This design was run with modified .lib files in place of the original ASAP7 PDK's. Gate delays, capacitances and power were changed (see the excerpt below), so these are not the results of the original ASAP7. The PDK's .lef, .gds and wire RC files are unchanged.

==> config.mk <==
export PLATFORM = asap7
export DESIGN_NAME = bypass_scoreboard
export DESIGN_NICKNAME = d
export VERILOG_FILES = /design/src/rtl/bypass_pkg.sv /design/src/rtl/bypass_port_mux.sv /design/src/rtl/bypass_scoreboard.sv
export SDC_FILE = /design/constraint.sdc
export NUM_CORES = 1
export LEC_CHECK = 0
export BC_NLDM_LIB_FILES = /design/modified/asap7sc7p5t_AO_RVT_FF_nldm_211120.lib /design/modified/asap7sc7p5t_INVBUF_RVT_FF_nldm_220122.lib /design/modified/asap7sc7p5t_OA_RVT_FF_nldm_211120.lib /design/modified/asap7sc7p5t_SIMPLE_RVT_FF_nldm_211120.lib /design/modified/asap7sc7p5t_SEQ_RVT_FF_nldm_220123.lib
export BUFFER_PORTS_ARGS = -buffer_cell BUFx2_ASAP7_75t_R
export CORE_MARGIN = 1.5
export CORE_UTILIZATION = 45
export CORNER = BC
export DETAILED_ROUTE_END_ITERATION = 10
export PLACE_DENSITY = 0.74
export SLEW_MARGIN = 15
export SYNTH_ARGS = -nofsm -noshare
export SYNTH_HDL_FRONTEND = slang
export SYNTH_HIERARCHICAL = 1
export SYNTH_MINIMUM_KEEP_SIZE = 0
export SYNTH_SLANG_ARGS = --single-unit
export TNS_END_PERCENT = 30
==> constraint.sdc <==
# times in ps, capacitances in fF
create_clock -name clk -period 1000 [get_ports clk]
set_input_delay 200 -clock clk [delete_from_list [all_inputs] [get_ports clk]]
set_output_delay 200 -clock clk [all_outputs]
set_load 1 [all_outputs]
==> src/rtl/bypass_pkg.sv <==
// -----------------------------------------------------------------------------
// bypass_pkg
// Shared constants and helpers for the decode-stage bypass/hazard unit.
//   SRC_YOUNGEST : index of the youngest bypass source. Sources are ordered
//                  youngest-first, so the lowest matching index wins.
//   PREG_ZERO    : physical register that always reads as zero.
//   preg_count   : number of scoreboard entries for a given address width.
//   slice_lo     : low bit of element idx in a flattened vector of width-bit
//                  elements (element i lives at [i*W +: W]).
// -----------------------------------------------------------------------------
package bypass_pkg;

   localparam int unsigned SRC_YOUNGEST = 0;
   localparam int unsigned PREG_ZERO    = 0;

   function automatic int unsigned preg_count(input int unsigned addr_width);
      return 1 << addr_width;
   endfunction

   function automatic int unsigned slice_lo(input int unsigned idx,
                                            input int unsigned width);
      return idx * width;
   endfunction

endpackage

==> src/rtl/bypass_port_mux.sv <==
// -----------------------------------------------------------------------------
// bypass_port_mux
// Operand selection and hazard detection for one decode read port.
// Resolution order for an enabled port with a non-zero address:
//   1. youngest matching bypass source (ready -> its data, else hazard)
//   2. same-cycle register-file commit
//   3. pending scoreboard bit -> hazard
//   4. register-file read value
// Ports:
//   en           in   port uses an operand
//   addr         in   physical source register
//   rf_data      in   register-file read value
//   src_wb       in   per-source write enable (NUM_SRCS)
//   src_ready    in   per-source value is final (NUM_SRCS)
//   src_addr     in   flattened per-source destination
//   src_data     in   flattened per-source value
//   commit_valid in   register-file write this cycle
//   commit_addr  in   register being written
//   commit_data  in   value being written
//   pending      in   registered scoreboard, one bit per register
//   override     out  operand for this port (rf_data while hazard is raised)
//   hazard       out  operand cannot be supplied this cycle
// -----------------------------------------------------------------------------
module bypass_port_mux
   import bypass_pkg::*;
#(
   parameter int unsigned DATA_WIDTH      = 32,
   parameter int unsigned PREG_ADDR_WIDTH = 6,
   parameter int unsigned NUM_SRCS        = 3
) (
   input  logic                                    en,
   input  logic [PREG_ADDR_WIDTH-1:0]              addr,
   input  logic [DATA_WIDTH-1:0]                   rf_data,
   input  logic [NUM_SRCS-1:0]                     src_wb,
   input  logic [NUM_SRCS-1:0]                     src_ready,
   input  logic [NUM_SRCS*PREG_ADDR_WIDTH-1:0]     src_addr,
   input  logic [NUM_SRCS*DATA_WIDTH-1:0]          src_data,
   input  logic                                    commit_valid,
   input  logic [PREG_ADDR_WIDTH-1:0]              commit_addr,
   input  logic [DATA_WIDTH-1:0]                   commit_data,
   input  logic [preg_count(PREG_ADDR_WIDTH)-1:0]  pending,
   output logic [DATA_WIDTH-1:0]                   override,
   output logic                                    hazard
);

   logic                  hit;
   logic                  hit_ready;
   logic [DATA_WIDTH-1:0] hit_data;

   // Walk from oldest to youngest so the youngest match overwrites the rest.
   always_comb begin
      hit       = 1'b0;
      hit_ready = 1'b0;
      hit_data  = '0;
      for (int s = NUM_SRCS - 1; s >= int'(SRC_YOUNGEST); s--) begin
         if (src_wb[s] &&
             src_addr[slice_lo(s, PREG_ADDR_WIDTH) +: PREG_ADDR_WIDTH] == addr) begin
            hit       = 1'b1;
            hit_ready = src_ready[s];
            hit_data  = src_data[slice_lo(s, DATA_WIDTH) +: DATA_WIDTH];
         end
      end
   end

   always_comb begin
      override = rf_data;
      hazard   = 1'b0;
      if (en) begin
         if (addr == PREG_ADDR_WIDTH'(PREG_ZERO)) begin
            override = '0;
         end else if (hit) begin
            // A not-yet-ready youngest writer blocks older sources and the RF.
            if (hit_ready) override = hit_data;
            else           hazard   = 1'b1;
         end else if (commit_valid && commit_addr == addr) begin
            override = commit_data;
         end else if (pending[addr]) begin
            hazard = 1'b1;
         end
      end
   end

endmodule

==> src/rtl/bypass_scoreboard.sv <==
// -----------------------------------------------------------------------------
// bypass_scoreboard
// Decode-stage operand bypass and hazard unit. Each read port gets the youngest
// in-flight value for its register; a registered pending bit per register
// tracks writers that cannot yet be forwarded. Any unsatisfiable read raises
// stall.
// Optional feature macro: BYPASS_PERF_EN adds a saturating stall-cycle counter
// with ports perf_clear (in) and perf_stall_cycles (out, 32 bits).
// Ports:
//   clk, rst            clock, synchronous active-high reset
//   rd_en/addr/data     per read port enable, register, RF value (flattened)
//   src_wb/ready/addr/data  per bypass source, index 0 youngest (flattened)
//   issue_valid/wb/addr instruction leaving decode and its destination
//   commit_valid/addr/data  register-file write
//   flush               kill all in-flight writers
//   rd_override         operand per port
//   stall               decode must hold
// -----------------------------------------------------------------------------
module bypass_scoreboard
   import bypass_pkg::*;
#(
   parameter int unsigned DATA_WIDTH      = 32,
   parameter int unsigned PREG_ADDR_WIDTH = 6,
   parameter int unsigned READ_PORTS      = 2,
   parameter int unsigned NUM_SRCS        = 3
) (
   input  logic                                  clk,
   input  logic                                  rst,
   input  logic [READ_PORTS-1:0]                 rd_en,
   input  logic [READ_PORTS*PREG_ADDR_WIDTH-1:0] rd_addr,
   input  logic [READ_PORTS*DATA_WIDTH-1:0]      rd_data,
   input  logic [NUM_SRCS-1:0]                   src_wb,
   input  logic [NUM_SRCS-1:0]                   src_ready,
   input  logic [NUM_SRCS*PREG_ADDR_WIDTH-1:0]   src_addr,
   input  logic [NUM_SRCS*DATA_WIDTH-1:0]        src_data,
   input  logic                                  issue_valid,
   input  logic                                  issue_wb,
   input  logic [PREG_ADDR_WIDTH-1:0]            issue_addr,
   input  logic                                  commit_valid,
   input  logic [PREG_ADDR_WIDTH-1:0]            commit_addr,
   input  logic [DATA_WIDTH-1:0]                 commit_data,
   input  logic                                  flush,
   output logic [READ_PORTS*DATA_WIDTH-1:0]      rd_override,
`ifdef BYPASS_PERF_EN
   input  logic                                  perf_clear,
   output logic [31:0]                           perf_stall_cycles,
`endif
   output logic                                  stall
);

   localparam int unsigned NUM_PREGS = preg_count(PREG_ADDR_WIDTH);
   localparam logic [PREG_ADDR_WIDTH-1:0] ZERO_ADDR = PREG_ADDR_WIDTH'(PREG_ZERO);

   logic [NUM_PREGS-1:0]  pending;
   logic [READ_PORTS-1:0] port_hazard;
   logic                  issue_set;
   logic                  commit_clear;

   for (genvar i = 0; i < READ_PORTS; i++) begin : g_port
      bypass_port_mux #(
         .DATA_WIDTH      (DATA_WIDTH),
         .PREG_ADDR_WIDTH (PREG_ADDR_WIDTH),
         .NUM_SRCS        (NUM_SRCS)
      ) u_mux (
         .en           (rd_en[i]),
         .addr         (rd_addr[slice_lo(i, PREG_ADDR_WIDTH) +: PREG_ADDR_WIDTH]),
         .rf_data      (rd_data[slice_lo(i, DATA_WIDTH) +: DATA_WIDTH]),
         .src_wb       (src_wb),
         .src_ready    (src_ready),
         .src_addr     (src_addr),
         .src_data     (src_data),
         .commit_valid (commit_valid),
         .commit_addr  (commit_addr),
         .commit_data  (commit_data),
         .pending      (pending),
         .override     (rd_override[slice_lo(i, DATA_WIDTH) +: DATA_WIDTH]),
         .hazard       (port_hazard[i])
      );
   end

   assign stall = |port_hazard;

   // A stalled decode has not really issued, so it must not mark its target.
   assign issue_set    = issue_valid && issue_wb && !stall && (issue_addr != ZERO_ADDR);
   assign commit_clear = commit_valid && (commit_addr != ZERO_ADDR);

   // Set is written after clear so a same-address set/clear leaves the bit set.
   always_ff @(posedge clk) begin
      if (rst || flush) begin
         pending <= '0;
      end else begin
         if (commit_clear) pending[commit_addr] <= 1'b0;
         if (issue_set)    pending[issue_addr]  <= 1'b1;
      end
   end

`ifdef BYPASS_PERF_EN
   always_ff @(posedge clk) begin
      if (rst || perf_clear) begin
         perf_stall_cycles <= '0;
      end else if (stall && perf_stall_cycles != 32'hFFFF_FFFF) begin
         perf_stall_cycles <= perf_stall_cycles + 32'd1;
      end
   end
`endif

endmodule
==> asap7_excerpts/config.mk <==
# From asap7/config.mk (excerpt)
# A value set with ?= is a default, which the design's own settings replace.
export DONT_USE_CELLS          = *x1p*_ASAP7* *xp*_ASAP7*
export DONT_USE_CELLS          += SDF* ICG*
export PLACE_DENSITY ?= 0.60
export MIN_ROUTING_LAYER       ?= M2
export MIN_CLK_ROUTING_LAYER   ?= M4
export MAX_ROUTING_LAYER       ?= M7
==> asap7_excerpts/tech.lef <==
# From asap7/lef/asap7_tech_1x_201209.lef (excerpt)
LAYER M2
  TYPE ROUTING ;
  DIRECTION HORIZONTAL ;
  WIDTH 0.018 ;
  PITCH 0.045 0.036 ;
END M2
LAYER M3
  TYPE ROUTING ;
  DIRECTION VERTICAL ;
  PITCH 0.036 ;
  WIDTH 0.018 ;
END M3
LAYER M4
  TYPE ROUTING ;
  DIRECTION HORIZONTAL ;
  PITCH 0.048 ;
  WIDTH 0.024 ;
END M4
LAYER M5
  TYPE ROUTING ;
  DIRECTION VERTICAL ;
  PITCH 0.048 ;
  WIDTH 0.024 ;
END M5
LAYER M6
  TYPE ROUTING ;
  DIRECTION HORIZONTAL ;
  PITCH 0.064 ;
  WIDTH 0.032 ;
END M6
LAYER M7
  TYPE ROUTING ;
  DIRECTION VERTICAL ;
  PITCH 0.064 ;
  WIDTH 0.032 ;
  TYPE ROUTING ;
  DIRECTION VERTICAL ;
END M7
# From asap7/lef/asap7sc7p5t_28_R_1x_220121a.lef (excerpt)
SITE asap7sc7p5t
  CLASS CORE ;
  SIZE 0.054 BY 0.270 ;
END asap7sc7p5t
==> asap7_excerpts/setRC.tcl <==
# From asap7/setRC.tcl (excerpt)
# kohm/um and fF/um, for estimates until the routed wires are extracted.
set_layer_rc -layer M2 -resistance 4.62311E-02 -capacitance 1.84542E-01
set_layer_rc -layer M3 -resistance 3.63251E-02 -capacitance 1.53955E-01
set_layer_rc -layer M4 -resistance 2.03083E-02 -capacitance 1.89434E-01
set_layer_rc -layer M5 -resistance 1.93005E-02 -capacitance 1.71593E-01
set_layer_rc -layer M6 -resistance 1.18619E-02 -capacitance 1.76146E-01
set_layer_rc -layer M7 -resistance 1.25311E-02 -capacitance 1.47030E-01
set_wire_rc -signal -resistance 3.23151E-02 -capacitance 1.73323E-01
set_wire_rc -clock -resistance 5.13971E-02 -capacitance 1.44549E-01
==> asap7_excerpts/modified/cells.lib <==
/* modified .lib (not the original values) */
/* An excerpt, not the whole library; the values are the modified ones that the flow read. It holds,
   for a selection of cell families, the type with the most instances after synthesis of the first
   run. It also covers part of the worst setup path after synthesis of the first run. Some of that
   path's arcs have their delay table, with only the index points near the path's slews and loads.
   Where several tables fit an arc's edges, the slowest sets its delay; tables that set no delay on
   this path are left out. Further tables are examples, with their first few index points only. All
   files have the units and conditions of the first. Other cells, attributes and tables are omitted.
   */
/* /design/modified/asap7sc7p5t_AO_RVT_FF_nldm_211120.lib (modified) */
library (asap7sc7p5t_AO_RVT_FF_nldm_211120) {
  delay_model : table_lookup;
  capacitive_load_unit (1,ff);
  leakage_power_unit : "1pW";
  time_unit : "1ps";
  voltage_unit : "1V";
  nom_voltage : 0.77;
  lu_table_template (delay_template_7x7_x1) {
    variable_1 : input_net_transition;
    variable_2 : total_output_net_capacitance;
  }
  power_lut_template (power_template_7x7_x1) {
    variable_1 : input_transition_time;
    variable_2 : total_output_net_capacitance;
  }
  cell (AO21x1_ASAP7_75t_R) {
    area : 0.08748;
    pin (Y) {
      direction : output;
      function : "(A1 * A2) + (B)";
      max_capacitance : 46.08;
      timing () {
        related_pin : "B";
        timing_sense : positive_unate;
        timing_type : combinational;
        when : "(!A1 * A2)";
        cell_fall (delay_template_7x7_x1) {
          index_1 ("5, 10");
          index_2 ("0.72, 1.44, 2.88");
          values ( \
            "15.8851, 18.199, 22.219", \
            "17.0667, 19.3825, 23.3906" \
          );
        }
      }
    }
    pin (A1) {
      direction : input;
      capacitance : 0.675809;
      rise_capacitance : 0.675809;
      fall_capacitance : 0.666641;
    }
    pin (A2) {
      direction : input;
      capacitance : 0.691249;
      rise_capacitance : 0.691249;
      fall_capacitance : 0.691061;
    }
    pin (B) {
      direction : input;
      capacitance : 0.691565;
      rise_capacitance : 0.683232;
      fall_capacitance : 0.691565;
    }
  }
  cell (AO221x1_ASAP7_75t_R) {
    area : 0.1458;
    leakage_power () {
      value : 69.0943;
    }
    pin (Y) {
      direction : output;
      function : "(A1 * A2) + (B1 * B2) + (C)";
      max_capacitance : 46.08;
      internal_power () {
        related_pin : "C";
        when : "(!A1 * !A2 * !B1 * !B2)";
        rise_power (power_template_7x7_x1) {
          index_1 ("5, 10, 20");
          index_2 ("0.72, 1.44");
          values ( \
            "0.113963, 0.118528", \
            "0.11062, 0.114971", \
            "0.107139, 0.109082" \
          );
        }
      }
    }
    pin (A1) {
      direction : input;
      capacitance : 0.571594;
      rise_capacitance : 0.563399;
      fall_capacitance : 0.571594;
    }
    pin (A2) {
      direction : input;
      capacitance : 0.534331;
      rise_capacitance : 0.531231;
      fall_capacitance : 0.534331;
    }
    pin (B1) {
      direction : input;
      capacitance : 0.621774;
      rise_capacitance : 0.621759;
      fall_capacitance : 0.621774;
    }
    pin (B2) {
      direction : input;
      capacitance : 0.585969;
      rise_capacitance : 0.585969;
      fall_capacitance : 0.580437;
    }
    pin (C) {
      direction : input;
      capacitance : 0.582509;
      rise_capacitance : 0.57409;
      fall_capacitance : 0.582509;
    }
  }
}
/* /design/modified/asap7sc7p5t_INVBUF_RVT_FF_nldm_220122.lib (modified) */
library (asap7sc7p5t_INVBUF_RVT_FF_nldm_211120) {
  lu_table_template (delay_template_7x7_x1) {
    variable_1 : input_net_transition;
    variable_2 : total_output_net_capacitance;
  }
  cell (BUFx2_ASAP7_75t_R) {
    area : 0.0729;
    leakage_power () {
      value : 90.4577;
    }
    pin (Y) {
      direction : output;
      function : "A";
      max_capacitance : 92.16;
      timing () {
        related_pin : "A";
        timing_sense : positive_unate;
        timing_type : combinational;
        cell_fall (delay_template_7x7_x1) {
          index_1 ("10, 20, 40");
          index_2 ("1.44, 2.88, 5.76");
          values ( \
            "19.9939, 22.936, 27.9716", \
            "24.1509, 27.1046, 32.1438", \
            "30.4744, 33.6002, 38.8113" \
          );
        }
      }
    }
    pin (A) {
      direction : input;
      capacitance : 0.611665;
      rise_capacitance : 0.611665;
      fall_capacitance : 0.611308;
    }
  }
  cell (INVx1_ASAP7_75t_R) {
    area : 0.04374;
    leakage_power () {
      value : 44.6842;
    }
    pin (Y) {
      direction : output;
      function : "!A";
      max_capacitance : 46.08;
      timing () {
        related_pin : "A";
        timing_sense : negative_unate;
        timing_type : combinational;
        cell_fall (delay_template_7x7_x1) {
          index_1 ("10, 20, 40");
          index_2 ("0.72, 1.44");
          values ( \
            "6.26506, 8.41291", \
            "7.88788, 10.7698", \
            "9.91208, 13.7977" \
          );
        }
      }
    }
    pin (A) {
      direction : input;
      capacitance : 0.526461;
      rise_capacitance : 0.526432;
      fall_capacitance : 0.526461;
    }
  }
}
/* /design/modified/asap7sc7p5t_OA_RVT_FF_nldm_211120.lib (modified) */
library (asap7sc7p5t_OA_RVT_FF_nldm_211120) {
  lu_table_template (delay_template_7x7_x1) {
    variable_1 : input_net_transition;
    variable_2 : total_output_net_capacitance;
  }
  power_lut_template (power_template_7x7_x1) {
    variable_1 : input_transition_time;
    variable_2 : total_output_net_capacitance;
  }
  cell (OA211x2_ASAP7_75t_R) {
    area : 0.11664;
    leakage_power () {
      value : 124.153;
    }
    pin (Y) {
      direction : output;
      function : "(A1 * B * C) + (A2 * B * C)";
      max_capacitance : 92.16;
      timing () {
        related_pin : "A2";
        timing_sense : positive_unate;
        timing_type : combinational;
        cell_fall (delay_template_7x7_x1) {
          index_1 ("5, 10");
          index_2 ("1.44, 2.88, 5.76");
          values ( \
            "32.725, 36.8369, 43.5191", \
            "34.6295, 38.7251, 45.4161" \
          );
        }
      }
      internal_power () {
        related_pin : "C";
        when : "(!A1 * A2 * B)";
        rise_power (power_template_7x7_x1) {
          index_1 ("5, 10, 20");
          index_2 ("1.44, 2.88, 5.76");
          values ( \
            "0.377319, 0.387183, 0.402365", \
            "0.37382, 0.38335, 0.398663", \
            "0.369477, 0.377528, 0.382223" \
          );
        }
      }
    }
    pin (A1) {
      direction : input;
      capacitance : 0.427521;
      rise_capacitance : 0.423945;
      fall_capacitance : 0.427521;
    }
    pin (A2) {
      direction : input;
      capacitance : 0.450631;
      rise_capacitance : 0.450353;
      fall_capacitance : 0.450631;
    }
    pin (B) {
      direction : input;
      capacitance : 0.345243;
      rise_capacitance : 0.345243;
      fall_capacitance : 0.33993;
    }
    pin (C) {
      direction : input;
      capacitance : 0.353336;
      rise_capacitance : 0.353336;
      fall_capacitance : 0.346922;
    }
  }
}
/* /design/modified/asap7sc7p5t_SIMPLE_RVT_FF_nldm_211120.lib (modified) */
library (asap7sc7p5t_SIMPLE_RVT_FF_nldm_250407) {
  lu_table_template (delay_template_7x7) {
    variable_1 : input_net_transition;
    variable_2 : total_output_net_capacitance;
  }
  cell (AND2x2_ASAP7_75t_R) {
    area : 0.08748;
    cell_leakage_power : 109.667;
    leakage_power () {
      value : 109.667;
    }
    pin (Y) {
      direction : output;
      function : "(A * B)";
      max_capacitance : 92.16;
    }
    pin (A) {
      direction : input;
      capacitance : 0.424145;
      rise_capacitance : 0.424145;
      fall_capacitance : 0.415677;
    }
    pin (B) {
      direction : input;
      capacitance : 0.432758;
      rise_capacitance : 0.432104;
      fall_capacitance : 0.432758;
    }
  }
  cell (AND5x1_ASAP7_75t_R) {
    area : 0.11664;
    pin (Y) {
      direction : output;
      function : "(A * B * C * D * E)";
      max_capacitance : 368.64;
      timing () {
        related_pin : "D";
        timing_sense : positive_unate;
        timing_type : combinational;
        cell_fall (delay_template_7x7) {
          index_1 ("5, 10, 20");
          index_2 ("5.76, 11.52");
          values ( \
            "36.1256, 53.3247", \
            "38.2979, 55.5076", \
            "42.6011, 59.7975" \
          );
        }
      }
    }
    pin (A) {
      direction : input;
      capacitance : 0.424336;
      rise_capacitance : 0.422936;
      fall_capacitance : 0.424336;
    }
    pin (B) {
      direction : input;
      capacitance : 0.390779;
      rise_capacitance : 0.390779;
      fall_capacitance : 0.383181;
    }
    pin (C) {
      direction : input;
      capacitance : 0.389719;
      rise_capacitance : 0.389719;
      fall_capacitance : 0.381444;
    }
    pin (D) {
      direction : input;
      capacitance : 0.389478;
      rise_capacitance : 0.389478;
      fall_capacitance : 0.380749;
    }
    pin (E) {
      direction : input;
      capacitance : 0.420304;
      rise_capacitance : 0.420304;
      fall_capacitance : 0.410923;
    }
  }
  cell (NAND2x1_ASAP7_75t_R) {
    area : 0.08748;
    cell_leakage_power : 100.041;
    leakage_power () {
      value : 100.041;
    }
    pin (Y) {
      direction : output;
      function : "(!A) + (!B)";
      max_capacitance : 46.08;
      timing () {
        related_pin : "A";
        timing_sense : negative_unate;
        timing_type : combinational;
        cell_rise (delay_template_7x7) {
          index_1 ("5, 10, 20");
          index_2 ("0.72, 1.44");
          values ( \
            "7.83249, 9.85477", \
            "9.48792, 11.5223", \
            "12.4172, 14.8378" \
          );
        }
      }
    }
    pin (A) {
      direction : input;
      capacitance : 0.830815;
      rise_capacitance : 0.830815;
      fall_capacitance : 0.804889;
    }
    pin (B) {
      direction : input;
      capacitance : 0.832023;
      rise_capacitance : 0.830784;
      fall_capacitance : 0.832023;
    }
  }
  cell (NOR2x1_ASAP7_75t_R) {
    area : 0.08748;
    cell_leakage_power : 71.5617;
    leakage_power () {
      value : 71.5617;
    }
    pin (Y) {
      direction : output;
      function : "(!A * !B)";
      max_capacitance : 46.08;
      timing () {
        related_pin : "A";
        timing_sense : negative_unate;
        timing_type : combinational;
        cell_rise (delay_template_7x7) {
          index_1 ("5, 10");
          index_2 ("1.44, 2.88");
          values ( \
            "11.7593, 16.7682", \
            "13.4933, 18.5272" \
          );
        }
      }
    }
    pin (A) {
      direction : input;
      capacitance : 1.20928;
      rise_capacitance : 1.16855;
      fall_capacitance : 1.20928;
    }
    pin (B) {
      direction : input;
      capacitance : 1.22565;
      rise_capacitance : 1.22565;
      fall_capacitance : 1.22348;
    }
  }
  cell (OR3x1_ASAP7_75t_R) {
    area : 0.08748;
    cell_leakage_power : 64.798;
    leakage_power () {
      value : 64.798;
    }
    pin (Y) {
      direction : output;
      function : "(A) + (B) + (C)";
      max_capacitance : 46.08;
    }
    pin (A) {
      direction : input;
      capacitance : 0.575252;
      rise_capacitance : 0.575252;
      fall_capacitance : 0.574171;
    }
    pin (B) {
      direction : input;
      capacitance : 0.539605;
      rise_capacitance : 0.529285;
      fall_capacitance : 0.539605;
    }
    pin (C) {
      direction : input;
      capacitance : 0.568716;
      rise_capacitance : 0.557183;
      fall_capacitance : 0.568716;
    }
  }
  cell (OR5x1_ASAP7_75t_R) {
    area : 0.11664;
    pin (Y) {
      direction : output;
      function : "(A) + (B) + (C) + (D) + (E)";
      max_capacitance : 46.08;
      timing () {
        related_pin : "D";
        timing_sense : positive_unate;
        timing_type : combinational;
        cell_fall (delay_template_7x7) {
          index_1 ("5, 10, 20");
          index_2 ("0.72, 1.44, 2.88");
          values ( \
            "49.0043, 54.0205, 62.1686", \
            "50.4791, 55.4981, 63.6253", \
            "53.0913, 58.1102, 66.2328" \
          );
        }
      }
    }
    pin (A) {
      direction : input;
      capacitance : 0.499259;
      rise_capacitance : 0.499259;
      fall_capacitance : 0.497584;
    }
    pin (B) {
      direction : input;
      capacitance : 0.459781;
      rise_capacitance : 0.449754;
      fall_capacitance : 0.459781;
    }
    pin (C) {
      direction : input;
      capacitance : 0.458017;
      rise_capacitance : 0.447504;
      fall_capacitance : 0.458017;
    }
    pin (D) {
      direction : input;
      capacitance : 0.458374;
      rise_capacitance : 0.447044;
      fall_capacitance : 0.458374;
    }
    pin (E) {
      direction : input;
      capacitance : 0.494251;
      rise_capacitance : 0.4822;
      fall_capacitance : 0.494251;
    }
  }
  cell (TIELOx1_ASAP7_75t_R) {
    area : 0.04374;
    cell_leakage_power : 2.76148;
    leakage_power () {
      value : 2.76148;
    }
    pin (L) {
      direction : output;
      function : "0";
    }
  }
  cell (XNOR2x2_ASAP7_75t_R) {
    area : 0.16038;
    cell_leakage_power : 287.119;
    leakage_power () {
      value : 287.119;
    }
    pin (Y) {
      direction : output;
      function : "(A * B) + (!A * !B)";
      max_capacitance : 92.16;
      timing () {
        related_pin : "A";
        timing_sense : non_unate;
        timing_type : combinational;
        cell_rise (delay_template_7x7) {
          index_1 ("5, 10");
          index_2 ("1.44, 2.88");
          values ( \
            "24.2603, 26.9132", \
            "25.6121, 28.2713" \
          );
        }
      }
    }
    pin (A) {
      direction : input;
      capacitance : 0.833325;
      rise_capacitance : 0.828389;
      fall_capacitance : 0.833325;
    }
    pin (B) {
      direction : input;
      capacitance : 0.781042;
      rise_capacitance : 0.781042;
      fall_capacitance : 0.707027;
    }
  }
}
/* /design/modified/asap7sc7p5t_SEQ_RVT_FF_nldm_220123.lib (modified) */
library (asap7sc7p5t_SEQ_RVT_FF_nldm_220123) {
  lu_table_template (delay_template_7x7) {
    variable_1 : input_net_transition;
    variable_2 : total_output_net_capacitance;
  }
  power_lut_template (passive_power_template_7x1) {
    variable_1 : input_transition_time;
  }
  cell (DFFHQNx1_ASAP7_75t_R) {
    area : 0.2916;
    leakage_power () {
      value : 238.103;
    }
    pin (QN) {
      direction : output;
      function : "IQN";
      max_capacitance : 46.08;
      timing () {
        related_pin : "CLK";
        timing_sense : non_unate;
        timing_type : rising_edge;
        cell_rise (delay_template_7x7) {
          index_1 ("5, 10");
          index_2 ("0.72, 1.44");
          values ( \
            "36.4553, 40.0531", \
            "38.154, 41.7088" \
          );
        }
      }
    }
    pin (CLK) {
      direction : input;
      capacitance : 0.412388;
      rise_capacitance : 0.408785;
      fall_capacitance : 0.412388;
      internal_power () {
        when : "(!D * !QN)";
        fall_power (passive_power_template_7x1) {
          index_1 ("5, 10");
          values ( \
            "0.627747, 0.62268" \
          );
        }
      }
    }
    pin (D) {
      direction : input;
      capacitance : 0.490866;
      rise_capacitance : 0.490866;
      fall_capacitance : 0.489212;
    }
    ff (IQN,IQNN) {
      clocked_on : "CLK";
      next_state : "!D";
    }
  }
}
The following results are with the modified .lib, not the original.
== The excerpt's cells in the synthesized netlist of the first run ==
Cells by type
  OA211x2: count 114, area of all instances 13.297 um^2
  INVx1: count 106, area of all instances 4.636 um^2
  BUFx2: count 96, area of all instances 6.998 um^2
  AO221x1: count 94, area of all instances 13.705 um^2
  AO21x1: count 92, area of all instances 8.048 um^2
  AND2x2: count 86, area of all instances 7.523 um^2
  OR3x1: count 66, area of all instances 5.774 um^2
  DFFHQNx1: count 63, area of all instances 18.371 um^2
  NAND2x1: count 54, area of all instances 4.724 um^2
  XNOR2x2: count 36, area of all instances 5.774 um^2
  NOR2x1: count 10, area of all instances 0.875 um^2
  AND5x1: count 9, area of all instances 1.050 um^2
  OR5x1: count 6, area of all instances 0.700 um^2
  TIELOx1: count 1, area of all instances 0.044 um^2
  other types (25): count 360, area of all instances 42.588 um^2
  all cells: count 1193, area of all instances 134.107 um^2

== Slew, load and delay along the worst setup path after synthesis of the first run ==
Ideal clock, no wire load.
Launch
  path kind: input-to-output
  arrival at the input port: 200.0 ps
Arcs
  BUFx6f: arc A->Y, edges fall->fall, slew at the input 0.0 ps, fanout 10, load capacitance 6.51 fF, cell delay 15.9 ps
  BUFx2: arc A->Y, edges fall->fall, slew at the input 11.8 ps, fanout 10, load capacitance 5.52 fF, cell delay 28.3 ps
  BUFx2: arc A->Y, edges fall->fall, slew at the input 22.3 ps, fanout 10, load capacitance 4.35 fF, cell delay 30.4 ps
  AND2x2: arc A->Y, edges fall->fall, slew at the input 18.9 ps, fanout 1, load capacitance 0.69 fF, cell delay 23.4 ps
  AO21x1: arc B->Y, edges fall->fall, slew at the input 7.3 ps, fanout 1, load capacitance 0.45 fF, cell delay 15.6 ps
  OA211x2: arc A2->Y, edges fall->fall, slew at the input 6.8 ps, fanout 1, load capacitance 0.46 fF, cell delay 30.6 ps
  OR5x1: arc D->Y, edges fall->fall, slew at the input 12.9 ps, fanout 1, load capacitance 0.38 fF, cell delay 48.9 ps
  AND5x1: arc D->Y, edges fall->fall, slew at the input 14.9 ps, fanout 1, load capacitance 0.45 fF, cell delay 24.6 ps
  OA211x2: arc A2->Y, edges fall->fall, slew at the input 7.2 ps, fanout 1, load capacitance 0.61 fF, cell delay 31.2 ps
  BUFx2: arc A->Y, edges fall->fall, slew at the input 13.5 ps, fanout 1, load capacitance 1.21 fF, cell delay 21.0 ps
  NOR2x1: arc A->Y, edges fall->rise, slew at the input 8.8 ps, fanout 3, load capacitance 1.76 fF, cell delay 14.2 ps
  INVx1: arc A->Y, edges rise->fall, slew at the input 18.9 ps, fanout 1, load capacitance 1.00 fF, cell delay 8.8 ps
At the end point
  arrival time: 492.8 ps
  required time: 800.0 ps
  setup slack: 307.2 ps

The following results are with the modified .lib, not the original.
==> reports/qor.txt, run 1 <==
Outcome = complete, no violations
Synth warn = 34
Vias/cell = 9.29
Largest family of logic cells by synthesized area = compound AO/OA/AOI/OAI gates
Peak supply drop = 0.748 mV
Commonest cells after routing, fill and taps aside = BUFx2 (312), OA211x2 (114), INVx1 (109)
Pre-CTS WS = 101 ps
Commonest non-fill, non-tap cell in the layout = BUFx2
Fin. Hold Viols = 0
Slew Viols, Final = 0
Core Region = 293 um^2
Area Growth Syn to Fin = 14.3%
Xor and xnor area share after synthesis = 5.76%
Routability congestion estimate = 0.638
Final WS setup = 81.2 ps
CTS tree = done
Total Wirelength = 4.86 mm
Longest Clk Path Bufs = 2
Detail Placement HPWL = 3.78 mm
Layout cell share with drive strength beyond 1 = 52.4%
Vias in the first global route = 11817
Final worst-path cycle share = 91.9%
Most flop-heavy register = pending
Global-route usage over all layers = 13.2%
Hold Crit Class = reg2reg
Worst-Skew Late Latency = 62 ps
Crit path required time = 800 ps
Finish-stage setup viols = 0
Compound-Gate Fraction of Synth Area = 43.6%
Grt total ovfl = 0
PD cells = 1790 mW/mm^2
CP endpoint kind = output pin
Slew HR = 31.9%
Cell variety after synth = 39
Clk slew on worst S/H paths = 17 ps
Placed cell count = 1526
Simple-gate share of the synthesized area = 26.4%
CP startpoint kind = input pin
Die X = 20.3 um
Die height = 20.3 um
Final setup TNS = 0 ps
Asr flop ratio synth = 0%
First-pass GRT wire length = 6.94 mm
Max reg flops = 63
Num CTS Buffers = 9
DRT iter0 DRCs = 498
Routed wire per std cell = 3.15 um
Vias after detailed routing = 14308
Setup CP Type = in2out
Largest fanout on the critical path = 31
Antenna Violating Nets Remaining = 0
Mapped Area = 134 um^2
Clk_skew = 2.97 ps
Worst slew pin tran = 218 ps
FILL cells = 1583
LEAKAGE = 120 nW
Std cell rows = 63
Finished Layout Cells = 1540
Max_cap viols = 0
Reg2reg setup slack = 562 ps
Ant. Diodes = 0
Most used DFF post-synth = DFFHQNx1
Register bit total from synthesis = 63
Post-Synthesis Cells = 1193
Clk sinks = 63
Syn Area/Cell = 0.112 um^2
Crit path DAT = 719 ps
Clock Root Buffer = BUFx4
DR DRC count = 0
Resize count post-CTS = 0
# port buffers = 312
Pin count of the biggest net entering global routing = 66
Top Registers = pending (63)
Tmin final = 919 ps
DIE AREA = 411 um^2
Post-CTS Hold Buffers = 0
Seq/Total Area, Yosys = 13.7%
Initial Util = 45.8%
H-tree Lvls = 3
I/O pins = 313
Post-synthesis adder-cell area fraction = 0%
Nets@finish = 1659
Post-CTS Setup Inserts = 0
Max Freq = 1090 MHz
Total power draw = 0.275 mW
RSZ-0062 raised after global routing = false
1st-pass router iterations = 4
==> layout make-up <==
cell class | instances | area, um^2 | share of cell area (%)
sequential | 63 | 18.4 | 12.0
timing repair buffer | 320 | 23.4 | 15.3
inverter | 110 | 4.88 | 3.19
multi-input combinational | 905 | 102 | 66.3
clock buffer | 11 | 1.15 | 0.751
clock inverter | 3 | 0.131 | 0.0856
tap | 126 | 3.67 | 2.40
tie | 2 | 0.0875 | 0.0571
==> cells by family (layout without fill, tap and decap cells) <==
group	after synthesis	in the layout
AOI/OAI and AO/OA	476	476
buffers and inverters	224	444
xor gates and xnor gates	48	48
and+or+nand+nor	381	381
other	1	2
DFF	63	63
==> synth_stat cells (30+ instances only) <==
cell type	number	area share, %
OA21x2	51	3.9
OR3x1	66	4.3
OA211x2	114	9.9
AO21x1	92	6.0
AO32x1	63	5.5
BUFx2	96	5.2
NAND2x1	54	3.5
OR2x2	56	3.7
DFFHQNx1	63	14
AO221x1	94	10
AND4x1	30	2.3
OA31x2	32	5.2
AND2x2	86	5.6
INVx1	106	3.5
XNOR2x2	36	4.3
==> stage by stage <==
stage / hold WS (ps) / utilization (%) / cell area (um^2)
2_1_floorplan: 47.3 / - / 134
3_3_place_gp: 48.2 / 51.9 / 152
3_5_place_dp: 48.9 / 51.9 / 152
4_1_cts: 49.4 / 52.3 / 153
5_1_grt: 51.0 / 52.3 / 153
6_report: 49.3 / 52.3 / 153
==> path summary, 6_finish.rpt <==
path,startpoint,to,cells past startpoint
setup / recovery,rd_addr[3],rd_override[19],8
hold / removal,pending[57],pending[57],2
hold reg to reg,pending[57],pending[57],2
setup reg to reg,pending[14],pending[62],12
==> metal layers <==
metal  routed length (um)  global-route usage [%]
M7                      0                       0
M6                      0                       0
M5                    265                    3.83
M4                    939                    5.59
M3                   2140                    25.4
M2                   1510                    29.8
==> report_power, final <==
group / internal [mW] / switching, mW
sequential: 0.0814 / 0.0000381
clock: 0.0260 / 0.0278
combinational: 0.0833 / 0.0561
total: 0.191 / 0.0840
==> critical path: stages <==
cell and delay, ps:
BUFx2 33, XOR2x2 38, OR3x1 78, NOR2x2 74
OR4x1 144, OA211x2 81, OA31x2 28, BUFx2 21
(Power assumes the default switching activity.)
==> run 2: changes to the inputs <==
CORE_UTILIZATION = 35   (was 45)
PLACE_DENSITY = 0.61   (was 0.74)
The following results are with the modified .lib, not the original.
==> run 2 against run 1 <==
Against the previous run: cell count rose by 1.2%; clock power rose by 22%; non-clock buffer count shrank 1; clock skew rose by 0.58 ps; sequential cell count is the same; maximum frequency up 1.5%; critical path depth is the same; wire length rose by 4.6%; global-route usage shrank 2.1 points; worst setup slack better by 13 ps; largest power group unchanged.
==> reports/qor.txt, run 2 (same netlist as run 1, synthesis figures left out) <==
Tmin final = 905 ps
CP startpoint kind = input pin
Die X = 22.6 um
Global-route usage over all layers = 11.1%
Nets@finish = 1658
RR Startpoint = pending[14]
Clock Root Buffer = BUFx4
CP max-delay cell = OR4x1
Finished Cell Area = 154 um^2
Max_cap viols = 0
RSZ-0062 raised after global routing = false
Largest fanout on the critical path = 31
Std cell rows = 72
Slew Viols, Final = 0
Clk_skew = 3.55 ps
Buffers & Inverters on Critical Path = 2
Final setup TNS = 0 ps
Top Registers = pending (63)
CP Launch Point = rd_addr[1]
Int Pwr = 0.199 mW
H-tree Lvls = 3
Clock power frac = 22.9%
Most flop-heavy register = pending
PD cells = 1860 mW/mm^2
Routability congestion estimate = 0.608
Max Freq = 1100 MHz
Multi-input gate area = 102 um^2
Worst slew pin tran = 225 ps
Vias/cell = 8.90
Commonest non-fill, non-tap cell in the layout = BUFx2
Post-CTS Setup Inserts = 0
Clk slew on worst S/H paths = 19 ps
Pin count of the biggest net entering global routing = 66
Total Wirelength = 5.08 mm
Routed wire per std cell = 3.26 um
Clk sinks = 63
I/O pins = 313
Peak supply drop = 0.731 mV
Final WS setup = 94.6 ps
Worst-Skew Late Latency = 62 ps
Vias after detailed routing = 13879
Finish-stage setup viols = 0
Crit path cell chain = BUFx2 -> XOR2x2 -> OR4x1 -> NOR2x2 -> OR4x1 -> OA211x2 -> OA31x2 -> BUFx2
Post-CTS Hold Buffers = 0
Crit path DAT = 705 ps
CTS tree = done
Slew HR = 29.8%
Commonest cells after routing, fill and taps aside = BUFx2 (312), OA211x2 (114), INVx1 (107)
WHS = 48.8 ps
Logic gate share of total power = 48.7%
Psw = 0.0868 mW
Num CTS Buffers = 9
DIE AREA = 510 um^2
Delay-heaviest family, CP = simple AND/OR/NAND/NOR gates
CP endpoint kind = output pin
Reg2reg setup slack = 561 ps
Core Region = 380 um^2
Hold Crit Class = reg2reg
Longest Clk Path Bufs = 2
FILL cells = 1997
Cells on worst reg2reg path = 12
Layout cell share with drive strength beyond 1 = 52.6%
Ant. Diodes = 0
CP max stage delay = 137 ps
Die height = 22.6 um
Max reg flops = 63
Reg area = 18.4 um^2
DP Area = 152 um^2
Outcome = complete, no violations
First-pass GRT wire length = 7.19 mm
Pre-CTS WS = 107 ps
Worst r2r dst = pending[63]
Crit path required time = 800 ps
Total power draw = 0.286 mW
# port buffers = 312
1st-pass router iterations = 4
Grt total ovfl = 0
Antenna Violating Nets Remaining = 0
Critical Path Stages = 8
DR DRC count = 0
Initial Util = 35.3%
Setup CP Type = in2out
Vias in the first global route = 11786
LEAKAGE = 120 nW
DRT iter0 DRCs = 547
Critical Path End = rd_override[28]
Sw Ratio = 30.3%
Fin. Hold Viols = 0
Final worst-path cycle share = 90.5%
Area Growth Syn to Fin = 14.9%
Resize count post-CTS = 0
Detail Placement HPWL = 3.99 mm
Reg power frac = 28.4%
-- run 2: power by group through the flow --
stage | Clock (mW) | Sequential (mW) | Combinational (mW)
global route | 0.0691 | 0.0813 | 0.144
floorplan | 0 | 0.0846 | 0.0951
global placement | 0 | 0.0846 | 0.138
finish | 0.0655 | 0.0814 | 0.139
detailed placement | 0 | 0.0846 | 0.138
CTS | 0.0655 | 0.0814 | 0.139
-- run 2: how the worst min path moves through the flow --
stage,start,endpoint,slack [ps],cells after the start
finish,pending[11],pending[11],49,2
global route,pending[11],pending[11],51,2
CTS,pending[11],pending[11],49,2
detailed placement,pending[11],pending[11],49,2
global placement,pending[11],pending[11],48,2
floorplan,pending[11],pending[11],47,2
-- run 2: cell type report --
type,count,area share (%)
inverters,110,3.17
well taps,144,2.72
repair buffers,319,15.2
tie cells,2,0.0568
multi-input cells,905,65.9
clock inverters,2,0.0851
flip-flops and latches,63,11.9
clock buffers,14,0.974
-- run 2: stage by stage --
| stage | util [%] | cells |
|---|---|---|
| 2_1_floorplan | - | 1194 |
| 3_3_place_gp | 40.1 | 1543 |
| 3_5_place_dp | 40.1 | 1543 |
| 4_1_cts | 40.6 | 1559 |
| 5_1_grt | 40.6 | 1559 |
| 6_report | 40.6 | 1559 |
-- run 2: worst min-delay path: stages, from the launching register on --
cell and delay [ps]:
DFFHQNx1 42, AO21x1 14, AOI21x1 7
-- run 2: layer usage --
| layer | GRT usage [%] | routed length, um | vias to the layer above |
|---|---|---|---|
| M1 | - | - | 4984 |
| M2 | 26.5 | 1810 | 7299 |
| M3 | 20.7 | 2190 | 1421 |
| M4 | 4.44 | 853 | 169 |
| M5 | 2.71 | 214 | 4 |
| M6 | 0 | 1 | 2 |
| M7 | 0.111 | 6 | - |
==> run 3: changes to the inputs <==
PLACE_DENSITY = default   (was 0.61)
PLACE_DENSITY_LB_ADDON = 0.05   (was default)
The following results are with the modified .lib, not the original.
==> run 3 against run 2 <==
Against the previous run: worst hold slack gained 0.44 ps; worst setup slack lost 1.9 ps; clock skew shrank 0.097 ps; first-iteration DRC count shrank 20%; die area is the same; critical endpoint is now rd_override[5]; highest routed layer is now M5.
==> reports/qor.txt, run 3 (same netlist as run 1, synthesis figures left out) <==
Pin count of the biggest net entering global routing = 66
Num CTS Buffers = 9
Cells on worst reg2reg path = 12
LEAKAGE = 120 nW
H-tree Lvls = 3
Vias in the first global route = 11589
Outcome = complete, no violations
Clock Root Buffer = BUFx4
DR DRC count = 0
CP startpoint kind = input pin
CP endpoint kind = output pin
Clk_skew = 3.46 ps
Ant. Diodes = 0
Finish-stage setup viols = 0
Hold Crit Class = reg2reg
Crit path required time = 800 ps
Most flop-heavy register = pending
CP Launch Point = rd_addr[0]
Slew HR = 28.9%
Clk sinks = 63
# port buffers = 312
Std cell rows = 72
M2 wire length = 2.01 mm
Critical Path End = rd_override[5]
Antenna Violating Nets Remaining = 0
Largest fanout on the critical path = 34
Detail Placement HPWL = 4.25 mm
First-pass GRT wire length = 7.51 mm
Area Growth Syn to Fin = 15.0%
RR Startpoint = pending[14]
Max reg flops = 63
DIE AREA = 510 um^2
Routability congestion estimate = 0.588
Nets@finish = 1663
Max_cap viols = 0
Core Region = 380 um^2
Pre-CTS WS = 111 ps
Layout cell share with drive strength beyond 1 = 52.6%
I/O pins = 313
1st-pass router iterations = 6
Crit path DAT = 707 ps
Max Freq = 1100 MHz
Setup CP Type = in2out
Vias after detailed routing = 13893
Placed cell count = 1548
Peak supply drop = 0.570 mV
Finished Layout Cells = 1562
Clk slew on worst S/H paths = 18 ps
Top Registers = pending (63)
Die height = 22.6 um
Vias/cell = 8.89
PD cells = 1810 mW/mm^2
Routed wire per std cell = 3.45 um
Grt total ovfl = 0
Final setup TNS = 0 ps
Final worst-path cycle share = 90.7%
Global-route usage over all layers = 11.9%
Commonest non-fill, non-tap cell in the layout = BUFx2
Die X = 22.6 um
Commonest cells after routing, fill and taps aside = BUFx2 (312), OA211x2 (114), INVx1 (108)
M3 wire length = 2.39 mm
RSZ-0062 raised after global routing = false
Fin. Hold Viols = 0
Post-CTS Hold Buffers = 0
CTS tree = done
Total Wirelength = 5.40 mm
Slew Viols, Final = 0
Initial Util = 35.3%
Tmin final = 907 ps
Worst slew pin tran = 227 ps
Longest Clk Path Bufs = 2
Resize count post-CTS = 0
Reg2reg setup slack = 556 ps
DR WL M4 = 705 um
Final design utilization = 40.6%
Final WS setup = 92.7 ps
Post-CTS Setup Inserts = 0
Uppermost layer routed = M5
DRT iter0 DRCs = 437
Worst r2r dst = pending[58]
Worst-Skew Late Latency = 62 ps
Total power draw = 0.279 mW
==> run 3: layout make-up <==
cell class,instances,area [um^2]
Clock inverter,2,0.0875
Multi-Input combinational cell,905,102
Clock buffer,12,1.27
Tie cell,2,0.0875
Inverter,110,4.88
Fill cell,2047,226
Timing Repair Buffer,324,23.8
Sequential cell,63,18.4
Tap cell,144,4.20
==> run 3: critical path, stage by stage <==
cell,delay [ps]
BUFx2,39
BUFx3,49
XNOR2x2,37
AND4x1,20
AND2x2,53
OR4x1,146
OA211x2,83
OA31x2,28
BUFx2,21
==> run 3: worst min-delay path by stage <==
stage                      from     endpoint  slack [ps]  cells past startpoint
finish              pending[28]  pending[28]          49                      2
floorplan           pending[11]  pending[11]          47                      2
global route        pending[39]  pending[39]          51                      2
global placement    pending[11]  pending[11]          48                      2
CTS                 pending[28]  pending[28]          49                      2
detailed placement  pending[28]  pending[28]          49                      2
==> run 3: where the power goes <==
| group | internal [mW] | switching [mW] |
|---|---|---|
| Clock | 0.0291 | 0.0283 |
| Sequential | 0.0814 | 0.0000378 |
| Combinational | 0.0833 | 0.0569 |
| Total | 0.194 | 0.0852 |
==> run 3: layer usage <==
| metal | vias to the layer above | global-route usage [%] |
|---|---|---|
| M7 | - | 0 |
| M6 | 0 | 0 |
| M5 | 0 | 3.94 |
| M4 | 223 | 4.66 |
| M3 | 1202 | 22.6 |
| M2 | 7475 | 27.1 |
| M1 | 4993 | - |
==> run 3: per-stage QoR <==
step           hold slack (ps)  area (um^2)
2_1_floorplan             47.3          134
3_3_place_gp              48.3          153
3_5_place_dp              49.1          153
4_1_cts                   49.5          154
5_1_grt                   51.3          154
6_report                  49.3          154
